`config.mk`:
```
export PLATFORM = asap7
export DESIGN_NAME = leitor_senha
export DESIGN_NICKNAME = d
export VERILOG_FILES = /design/src/rtl/leitor_senha_pkg.sv /design/src/rtl/contador_bloqueio.sv /design/src/rtl/leitor_senha.sv
export SDC_FILE = /design/constraint.sdc
export NUM_CORES = 1
export LEC_CHECK = 0
export ABC_AREA = 1
export BUFFER_PORTS_ARGS = -buffer_cell BUFx2_ASAP7_75t_R
export CAP_MARGIN = 25
export CORE_MARGIN = 1.2
export CORE_UTILIZATION = 45
export CORNER = WC
export DETAILED_ROUTE_END_ITERATION = 7
export GPL_ROUTABILITY_DRIVEN = 0
export HOLD_SLACK_MARGIN = 2.0
export REMOVE_ABC_BUFFERS = 1
export SETUP_SLACK_MARGIN = 2.0
export SLEW_MARGIN = 10
export SYNTH_ARGS = -nofsm -noshare
export SYNTH_HDL_FRONTEND = slang
export SYNTH_SLANG_ARGS = --single-unit
```
`constraint.sdc`:
```
# times in ps, capacitances in fF
create_clock -name clk -period 740 [get_ports clk]
set_input_delay 111 -clock clk [delete_from_list [all_inputs] [get_ports clk]]
set_output_delay 111 -clock clk [all_outputs]
set_load 1 [all_outputs]
```
`src/rtl/leitor_senha_pkg.sv`:
```
// Shared types and bank geometry for the lock-code reader.
// The reader drives one read port of the 8x8 register bank.
package leitor_senha_pkg;

   localparam int DATA_W    = 8;
   localparam int ADDR_W    = 3;
   localparam int BUF_DEPTH = 2 ** ADDR_W;

   typedef enum logic [1:0] {
      IDLE,
      COMPARE,
      RESULT,
      LOCKOUT
   } state_t;

endpackage

```
`src/rtl/contador_bloqueio.sv`:
```
// Loadable down-counter that times the lockout period.
// The done flag is high whenever the count has reached zero.
module contador_bloqueio #(
   parameter int LOAD_VALUE = 999,
   parameter int CNT_W      = 10
) (
   input  logic clk,
   input  logic rst,
   input  logic i_load,
   input  logic i_en,
   output logic o_done
);

   logic [CNT_W-1:0] r_count;

   // NOTE: sequential state is always written with non-blocking assignments.
   always_ff @(posedge clk) begin
      if (rst) begin
         r_count <= '0;
      end else if (i_load) begin
         r_count <= CNT_W'(LOAD_VALUE);
      end else if (i_en && (r_count != '0)) begin
         r_count <= r_count - CNT_W'(1);
      end
   end

   assign o_done = (r_count == '0);

endmodule

```
`src/rtl/leitor_senha.sv`:
```
// Buffers keypad digits, compares them against bank registers 1..N_DIGITS,
// and pulses open/fail while tracking failed attempts with a timed lockout.
module leitor_senha
   import leitor_senha_pkg::*;
#(
   parameter int N_DIGITS       = 4,
   parameter int MAX_TRIES      = 3,
   parameter int LOCKOUT_CYCLES = 1000
) (
   input  logic              clk,
   input  logic              rst,
   input  logic              digit_valid,
   input  logic [DATA_W-1:0] digit,
   input  logic              check,
   output logic [ADDR_W-1:0] ra,
   input  logic [DATA_W-1:0] rd,
   output logic              busy,
   output logic              open,
   output logic              fail,
   output logic              locked,
   output logic [1:0]        tries_left
);

   localparam logic [ADDR_W-1:0] LAST_ADDR  = ADDR_W'(N_DIGITS);
   localparam logic [1:0]        TRIES_INIT = 2'(MAX_TRIES);
   localparam int LOCK_W = (LOCKOUT_CYCLES > 1) ? $clog2(LOCKOUT_CYCLES) : 1;

   state_t            r_state;
   logic [ADDR_W-1:0] r_ra;
   logic [ADDR_W-1:0] r_cnt;
   logic [DATA_W-1:0] r_buf [BUF_DEPTH];
   logic              r_mismatch;
   logic              r_busy;
   logic              r_open;
   logic              r_fail;
   logic              r_locked;
   logic [1:0]        r_tries_left;

   logic [ADDR_W-1:0] w_idx;
   logic              w_digit_differs;
   logic              w_lock_entry;
   logic              w_lock_run;
   logic              w_lock_done;

   // Address r_ra maps to typed digit r_ra-1; rd is used live, no snapshot.
   assign w_idx           = r_ra - ADDR_W'(1);
   assign w_digit_differs = (rd != r_buf[w_idx]);
   assign w_lock_entry    = (r_state == RESULT) && r_mismatch && (r_tries_left == 2'd1);
   assign w_lock_run      = (r_state == LOCKOUT);

   contador_bloqueio #(
      .LOAD_VALUE (LOCKOUT_CYCLES - 1),
      .CNT_W      (LOCK_W)
   ) u_contador_bloqueio (
      .clk    (clk),
      .rst    (rst),
      .i_load (w_lock_entry),
      .i_en   (w_lock_run),
      .o_done (w_lock_done)
   );

   always_ff @(posedge clk) begin
      if (rst) begin
         r_state      <= IDLE;
         r_ra         <= '0;
         r_cnt        <= '0;
         r_mismatch   <= 1'b0;
         r_busy       <= 1'b0;
         r_open       <= 1'b0;
         r_fail       <= 1'b0;
         r_locked     <= 1'b0;
         r_tries_left <= TRIES_INIT;
         // NOTE: the digit buffer is reset explicitly so no stale code survives.
         for (int i = 0; i < BUF_DEPTH; i++) r_buf[i] <= '0;
      end else begin
         r_open <= 1'b0;
         r_fail <= 1'b0;
         case (r_state)
            IDLE: begin
               if (check) begin
                  if (r_cnt == LAST_ADDR) begin
                     r_state    <= COMPARE;
                     r_ra       <= ADDR_W'(1);
                     r_mismatch <= 1'b0;
                     r_busy     <= 1'b1;
                  end else begin
                     r_state    <= RESULT;
                     r_mismatch <= 1'b1;
                  end
               end else if (digit_valid && (r_cnt != LAST_ADDR)) begin
                  r_buf[r_cnt] <= digit;
                  r_cnt        <= r_cnt + ADDR_W'(1);
               end
            end
            COMPARE: begin
               // Every digit is always visited so timing never leaks the code.
               r_mismatch <= r_mismatch | w_digit_differs;
               if (r_ra == LAST_ADDR) begin
                  r_state <= RESULT;
                  r_ra    <= '0;
                  r_busy  <= 1'b0;
               end else begin
                  r_ra <= r_ra + ADDR_W'(1);
               end
            end
            RESULT: begin
               if (r_mismatch) begin
                  r_fail       <= 1'b1;
                  r_tries_left <= r_tries_left - 2'd1;
               end else begin
                  r_open       <= 1'b1;
                  r_tries_left <= TRIES_INIT;
               end
               r_cnt <= '0;
               for (int i = 0; i < BUF_DEPTH; i++) r_buf[i] <= '0;
               if (w_lock_entry) begin
                  r_state  <= LOCKOUT;
                  r_locked <= 1'b1;
                  r_busy   <= 1'b1;
               end else begin
                  r_state <= IDLE;
               end
            end
            LOCKOUT: begin
               if (w_lock_done) begin
                  r_state      <= IDLE;
                  r_locked     <= 1'b0;
                  r_busy       <= 1'b0;
                  r_tries_left <= TRIES_INIT;
               end
            end
            default: r_state <= IDLE;
         endcase
      end
   end

   assign ra         = r_ra;
   assign busy       = r_busy;
   assign open       = r_open;
   assign fail       = r_fail;
   assign locked     = r_locked;
   assign tries_left = r_tries_left;

endmodule

```
==> flow_metrics.tcl, run 1 <==
set metrics [dict create \
    final_cell_mix "101 x INVx1, 80 x DFFHQNx1, 56 x AO22x1, 47 x NAND2x1, 46 x NOR2x1" \
    worst_ep_required_time_ps 814 \
    die_w_um 14.5 \
    syn_area_um2 66.3 \
    drive_above_1_share_pct 15.9 \
    place_ws_ps 165 \
    grt_first_pass_wirelength_um 2130 \
    p_leak_nw 825 \
    m4_length_um 76 \
    hold_depth 2 \
    cp-end-kind "flip-flop" \
    syn_avg_cell_area_um2 0.125 \
    area_delta_synth_final_pct 6.88 \
    io_buffers 28 \
    holdBufCountCts 0 \
    post_drt_wl_per_cell_um 2.13 \
    slew_violations 0 \
    cts_setup_buffers 0 \
    drcViolationCount 0 \
    fin_nets 573 \
    vias 4573 \
    placed_area_um2 69.2 \
    status "complete, no violations" \
    core_um2 144 \
    ys_types 29 \
    worstPathArrival_ps 656 \
    track_usage_pct 8.15 \
    drt-initial-drc-count 91 \
    ios 29 \
    wirelength_um 1380 \
    clk_pin_slew_worst_paths_ps 39 \
    max_freq_mhz 1720 \
    cts_buffer_depth 2 \
    start_kind "flip-flop" \
    num-fill-cells 763 \
    die_y_um 14.5 \
    p_per_area_nw_per_um2 4320 \
    fin_tns_setup_ps 0 \
    finClkSkew_ps 6.73 \
    wl_m3_um 653 \
    fin_cells 646 \
    dp_hpwl_um 1040 \
    syn_inst 532 \
    cts_root_buf "BUFx4" \
    design_area_um2 70.9 \
    tritoncts "done" \
    worstSetupPathType "flip-flop to flip-flop" \
    final_common_cell "INVx1" \
    h-tree-depth 3 \
    r2r_start "ra[0]" \
    setup_ws_ps 158 \
    report.power.total_uw 306 \
    cts_buffers 9 \
    hold_viol 0 \
    placedCellCount 630 \
    die_area_um2 211 \
    crit_fanout 12 \
    ys_warn_count 1 \
    grt_max_degree 16 \
    rr_endpoint "r_mismatch" \
    grt_pass1_vias 4248 \
    insertion_delay_ps 95 \
    final_util_pct 49.3 \
    min_period_over_period_pct 78.6 \
    antennaDiodeCount 0 \
    viasPerCell 7.08 \
    drt-m2-wl_um 608 \
    first_pass_iters 4 \
    rows 44 \
    clkSinkCount 81 \
    relSlewSlack_pct 21.4 \
    ir_drop_uv 1510 \
    min_period_ps 582 \
    cts_repair_resize_count 0 \
    holdWs_ps 55.4 \
    initial_utilization_pct 46.2 \
    ys_ff_latch 81 \
    hold_class "primary input to flip-flop" \
    holdPathEnd "u_contador_bloqueio.r_count[5]" \
    rsz0062_at_grt "no" \
    worstHoldStart "rst" \
    yosysSeqAreaShare_pct 35.6 \
    worstMarginPinSlew_ps 251 \
    overflow 0 \
    finalSetupViolations 0 \
    r2r.worst_path.cells 12 \
    cap_viol_max_count 0 \
    r2r_slack_ps 158 \
    drt.antenna.violating_nets 0 \
]
[area by class of cell]
| cell class | count | area [um2] | share of cell area (%) |
|---|---|---|---|
| multi-input cells | 323 | 35.9 | 50.6 |
| flip-flops and latches | 81 | 23.6 | 33.3 |
| inverters | 104 | 4.64 | 6.54 |
| well taps | 88 | 2.57 | 3.62 |
| repair buffers | 34 | 2.48 | 3.50 |
| clock buffers | 13 | 1.47 | 2.08 |
| clock inverters | 3 | 0.248 | 0.350 |
[critical path: stages, from the launching register on]
cell,delay (ps)
DFFHQNx2,118
BUFx2,75
INVx1,37
NOR2x1,91
NAND2x1,52
OAI21x1,27
NAND2x1,22
NAND2x1,27
OAI21x1,23
NOR2x1,21
NAND3x1,26
OAI21x1,20
AOI21x1,18
[per-layer routing]
layer	share of wire (%)	track usage, %	vias to the layer above
M7	0	0	-
M6	0	0	0
M5	2.8	2.81	0
M4	5.5	1.48	31
M3	47	15.8	191
M2	44	19.5	2558
M1	-	-	1793
[Yosys cell counts, drive strengths merged]
cell type  instances  share of area, %
NOR3               9               2.2
AOI22              5               1.1
OAI22              4              0.88
AOI21             30               5.3
BUF               24               3.3
XNOR2              1              0.24
AND2              13               1.8
AO21              15               2.0
NAND2             48               6.4
OAI21             30               5.3
NOR2              46               6.1
OA211              3              0.53
OR3                4              0.53
INV              104               7.0
AND4               2              0.31
OA21              11               1.7
XOR2               5               1.2
DFFHQN            81                36
AND3              22               2.9
NAND3             19               4.6
AO22              56                11
[worst max-delay path by stage]
stage | from | endpoint | slack (ps) | cells after the start
after global routing | ra[0] | r_mismatch | 136 | 12
after floorplan | ra[0] | r_mismatch | -47 | 9
final | ra[0] | r_mismatch | 158 | 12
after global placement | ra[0] | r_mismatch | 177 | 12
after CTS | ra[0] | r_mismatch | 161 | 12
after detailed placement | ra[0] | r_mismatch | 165 | 12
[registers in the layout (all words and copies together), names as in the netlist]
signal and count:
open 1, busy 1, fail 1, locked 1, r_buf 56, ra 3
r_mismatch 1, tries_left 2, u_contador_bloqueio.r_count 10, r_state 2, r_cnt 3
[power breakdown]
group          leakage, nW  internal [mW]  switching [mW]  total, mW
clock network         28.6         0.0289          0.0360     0.0649
registers              207          0.114         0.00863      0.122
logic                  589         0.0372          0.0810      0.119
total                  825          0.180           0.126      0.306
[logic make-up after synthesis]
kind of cell,share of synthesized area [%]
AOI/OAI and AO/OA,27.8
xor gates and xnor gates,1.45
buffers and inverters,10.3
DFF,35.6
and+or+nand+nor,24.8
Note: power is estimated with default switching activity, not from simulation.
==> inputs of run 2 (changes only) <==
PLACE_DENSITY = 0.66   (was unset)
clock period = 510 ps   (was 740 ps; I/O delays follow)
==> run 2 against run 1 <==
Net effect:
- clock skew decreased by 0.54 ps
- non-clock buffer count increased by 16
- cell area is 2.0% higher
- critical path depth unchanged
- flip-flop and latch count unchanged
- core utilization is 0.96 points higher
- via count decreased by 0.83%
- total power up 48%
- critical path type unchanged
- largest cell class unchanged
==> flow_metrics.tcl, run 2 (synthesis gave the netlist of run 1 again) <==
set metrics [dict create \
    clk_pin_slew_worst_paths_ps 38 \
    rows 44 \
    worstHoldStart "check" \
    top_regs "r_buf (56), u_contador_bloqueio.r_count (10)" \
    grt_first_pass_wirelength_um 2160 \
    drcViolationCount 0 \
    area_delta_synth_final_pct 8.97 \
    placedCellCount 646 \
    startpoint "ra[0]" \
    finClkSkew_ps 6.18 \
    largest_register_ffs 56 \
    r2r_start "ra[0]" \
    ios 29 \
    cts_buffers 9 \
    hold_class "primary input to flip-flop" \
    cp-end-kind "flip-flop" \
    min_period_over_period_pct 94.8 \
    m4_length_um 110 \
    worst_ep_required_time_ps 584 \
    tritoncts "done" \
    p_leak_nw 863 \
    first_pass_iters 4 \
    grt_max_degree 15 \
    cts_buffer_depth 2 \
    post_drt_wl_per_cell_um 2.08 \
    regMostFlops "r_buf" \
    core_um2 144 \
    fin_nets 589 \
    hold_viol 0 \
    vias 4535 \
    crit_fanout 11 \
    worstSetupPathType "flip-flop to flip-flop" \
    overflow 0 \
    drt-m2-wl_um 553 \
    antennaDiodeCount 0 \
    die_y_um 14.5 \
    grt_pass1_vias 4386 \
    io_buffers 28 \
    finalSetupViolations 0 \
    wl_m3_um 677 \
    die_area_um2 211 \
    viasPerCell 6.85 \
    final_common_cell "INVx1" \
    initial_utilization_pct 46.2 \
    cts_root_buf "BUFx4" \
    fin_cells 662 \
    die_w_um 14.5 \
    relSlewSlack_pct 53.9 \
    fin_tns_setup_ps 0 \
    wirelength_um 1380 \
    p_per_area_nw_per_um2 6280 \
    track_usage_pct 8.21 \
    clkSinkCount 81 \
    min_period_ps 484 \
    drt-initial-drc-count 56 \
    insertion_delay_ps 95 \
    h-tree-depth 3 \
    cap_viol_max_count 0 \
    drive_above_1_share_pct 18.6 \
    rsz0062_at_grt "no" \
    worstPathArrival_ps 558 \
    start_kind "flip-flop" \
    drt.antenna.violating_nets 0 \
    max_freq_mhz 2070 \
    dp_hpwl_um 1030 \
    status "complete, no violations" \
    ir_drop_uv 2150 \
    num-fill-cells 756 \
    final_cell_mix "101 x INVx1, 79 x DFFHQNx1, 56 x AO22x1, 47 x BUFx2" \
    slew_violations 0 \
    worstMarginPinSlew_ps 148 \
]
run 2: cell count changes in the layout (fill, tap and decap cells not counted):
| cell | before | now |
|---|---|---|
| DFFHQNx2 | 1 | 2 |
| NAND2x1 | 47 | 46 |
| BUFx10 | 1 | 2 |
| BUFx3 | 0 | 2 |
| DFFHQNx1 | 80 | 79 |
| BUFx4f | 3 | 0 |
| BUFx6f | 0 | 2 |
| BUFx2 | 34 | 47 |
| INVx3 | 5 | 7 |
| INVx5 | 1 | 0 |
| NAND2x2 | 1 | 2 |
run 2: metrics by stage:
stage | cell area (um2) | setup slack, ps | total power [mW] | hold WS, ps | utilization [%]
6_report | 72.3 | 26.3 | 0.454 | 17.5 | 50.3
5_1_grt | 72.3 | 3.18 | 0.469 | 13.1 | 50.3
4_1_cts | 72.2 | 5.20 | 0.454 | 15.8 | 50.3
3_5_place_dp | 70.5 | 11.0 | 0.365 | 79.1 | 49.1
3_3_place_gp | 70.5 | 23.8 | 0.364 | 78.3 | 49.1
2_1_floorplan | 64.1 | -277 | 0.321 | 67.8 | -
run 2: power breakdown:
| group | total [mW] | switching [mW] | internal [mW] |
|---|---|---|---|
| sequential | 0.176 | 0.0105 | 0.165 |
| clock | 0.0940 | 0.0522 | 0.0417 |
| combinational | 0.184 | 0.122 | 0.0615 |
run 2: repair_timing:
item	4_1_cts	5_1_grt
setup buffers	0	0
hold buffers	0	0
gates resized for setup	0	2
endpoints found under the setup margin	0	1
run 2: metal layers:
layer,track usage (%),part of all wire (%)
M2,18.6,40
M7,0,0
M4,1.91,8.0
M6,0,0
M5,2.75,2.5
M3,16.5,49
run 2: final cells by class:
type | count | area [um2] | share of cell area (%)
multi-input combinational | 323 | 35.9 | 49.7
inverter | 104 | 4.64 | 6.41
clock buffer | 12 | 1.40 | 1.94
tap | 88 | 2.57 | 3.55
timing repair buffer | 50 | 3.82 | 5.28
clock inverter | 4 | 0.292 | 0.403
sequential | 81 | 23.6 | 32.7
run 2: final timing paths:
check                                     end  slack [ps]  cells past startpoint
worst min-delay path               r_mismatch          18                      3
worst max register to register     r_mismatch          26                     12
worst max-delay path               r_mismatch          26                     12
worst min register to register  tries_left[1]          79                      1
run 2: critical path, stage by stage (launching register included):
cell      delay, ps
DFFHQNx2        125
INVx1            34
NOR2x1           30
BUFx3            59
NAND2x1          31
OAI21x1          21
NAND2x1          21
NAND2x1          27
OAI21x1          23
NOR2x1           21
NAND3x1          28
OAI21x1          22
AOI21x1          19
==> inputs of run 3 (changes only) <==
MAX_ROUTING_LAYER = M5   (was unset)
==> run 3 against run 2 <==
Net effect:
- core utilization grew 0.50 points
- count of clock-buffer cells in the layout grew 3
- wire length decreased by 1.7%
- cell count unchanged
- total power grew 6.7%
- worst setup slack got worse by 15 ps
- die area unchanged
- flip-flop and latch count unchanged
- sequential share of layout area shrank 0.32 points
- largest power group unchanged
==> flow_metrics.tcl, run 3 (synthesis gave the netlist of run 1 again) <==
set metrics [dict create \
    regMostFlops "r_buf" \
    cts_root_buf "BUFx4" \
    fin_nets 589 \
    rows 44 \
    die_area_um2 211 \
    final_common_cell "INVx1" \
    max_freq_mhz 2010 \
    wirelength_um 1350 \
    slew_violations 0 \
    io_buffers 28 \
    register_area_um2 23.6 \
    cap_viol_max_count 0 \
    fin_tns_setup_ps 0 \
    relSlewSlack_pct 54.2 \
    cts_buffer_depth 2 \
    hold_viol 0 \
    drt-initial-drc-count 90 \
    cts_setup_buffers 0 \
    place_ws_ps 11.6 \
    drt.antenna.violating_nets 0 \
    grt_pass1_vias 4357 \
    r2r_start "ra[0]" \
    p_per_area_nw_per_um2 6640 \
    worstPathCellList "BUFx6f -> NAND2x1 -> NOR2x1 -> OAI21x1 -> NAND3x1 -> NAND2x1 -> NOR2x1 -> NAND3x1 -> OAI21x1 -> AOI21x1" \
    min_period_over_period_pct 97.7 \
    holdBufCountCts 0 \
    cpPeakStageDelay_ps 126 \
    rsz0062_at_grt "no" \
    finalSetupViolations 0 \
    m4_length_um 98 \
    initial_utilization_pct 46.2 \
    cp-end-kind "flip-flop" \
    clkSinkCount 81 \
    holdPathEnd "r_mismatch" \
    drive_above_1_share_pct 18.5 \
    start_kind "flip-flop" \
    largest_register_ffs 56 \
    viasPerCell 6.77 \
    crit_fanout 14 \
    worstMarginPinSlew_ps 147 \
    cts_buffers 9 \
    p_leak_nw 881 \
    final_cell_mix "101 x INVx1, 79 x DFFHQNx1, 56 x AO22x1, 47 x NAND2x1, 47 x BUFx2" \
    clk_pin_slew_worst_paths_ps 39 \
    post_drt_wl_per_cell_um 2.04 \
    r2r_slack_ps 12 \
    core_um2 144 \
    wl_m3_um 675 \
    finClkSkew_ps 6.80 \
    hold_depth 3 \
    top_layer_used "M5" \
    first_pass_iters 4 \
    ir_drop_uv 1890 \
    worst_ep_required_time_ps 584 \
    overflow 0 \
    status "complete, no violations" \
    drcViolationCount 0 \
    grt_max_degree 15 \
    ios 29 \
    num-fill-cells 744 \
    insertion_delay_ps 97 \
    tritoncts "done" \
    hold_class "primary input to flip-flop" \
    final_util_pct 50.8 \
    min_period_ps 498 \
    vias 4482 \
    worstPathArrival_ps 573 \
    die_w_um 14.5 \
    worstSetupPathType "flip-flop to flip-flop" \
    setup_ws_ps 11.7 \
    rr_endpoint "r_mismatch" \
    drt-m2-wl_um 549 \
    multiInputGateArea_um2 35.9 \
    worstHoldStart "check" \
    r2r.worst_path.cells 10 \
    cpMaxStageDelayCell "DFFHQNx2" \
    h-tree-depth 3 \
    top_regs "r_buf (56), u_contador_bloqueio.r_count (10)" \
    antennaDiodeCount 0 \
    dp_hpwl_um 1040 \
    area_delta_synth_final_pct 10.0 \
    grt_first_pass_wirelength_um 2130 \
    track_usage_pct 10.5 \
    die_y_um 14.5 \
]
==> run 3: cell types whose count changed in the layout (fill, tap and decap cells not counted), sizes merged <==
cell  change
BUF       +3
INV       -3
==> run 3: layout make-up <==
| class | count | share of cell area (%) |
|---|---|---|
| tap | 88 | 3.52 |
| multi-input combinational | 323 | 49.1 |
| clock buffer | 15 | 3.28 |
| timing repair buffer | 50 | 5.23 |
| sequential | 81 | 32.4 |
| inverter | 104 | 6.35 |
| clock inverter | 1 | 0.0999 |
==> run 3: how the worst max path moves through the flow <==
stage	from	to	cells after the start
final	ra[0]	r_mismatch	10
after global routing	ra[0]	r_mismatch	10
after CTS	ra[1]	r_mismatch	10
after detailed placement	ra[1]	r_mismatch	10
after global placement	ra[1]	r_mismatch	10
after floorplan	ra[0]	r_mismatch	9
==> run 3: where the power goes <==
part	switching [mW]	internal, mW
logic	0.122	0.0613
registers	0.0106	0.165
clock network	0.0521	0.0732
==> run 3: repair_timing <==
item	CTS	global route
gates resized for setup	0	1
endpoints found under the setup margin	0	1
hold endpoints to repair	0	0
==> run 3: layer usage <==
metal / vias up / global-route usage [%]
M1: 1825 / -
M2: 2453 / 18.0
M3: 181 / 16.7
M4: 23 / 2.39
M5: 0 / 2.11
M6: 0 / -
M7: - / -
==> run 3: worst max-delay path, delay by kind of cell (launching register included) <==
kind | cells | cell delay [ps]
simple gates | 6 | 217
flops | 1 | 126
compound gates | 3 | 72
buf+inv | 1 | 54
==> run 3: per-stage QoR <==
step	cell area, um2	cells	hold slack (ps)	power (mW)
finish	73.0	662	17.1	0.485
global route	73.0	662	12.0	0.498
CTS	73.0	662	13.4	0.486
detailed placement	70.5	646	78.3	0.365
global placement	70.5	646	78.3	0.364
floorplan	64.1	508	67.8	0.321
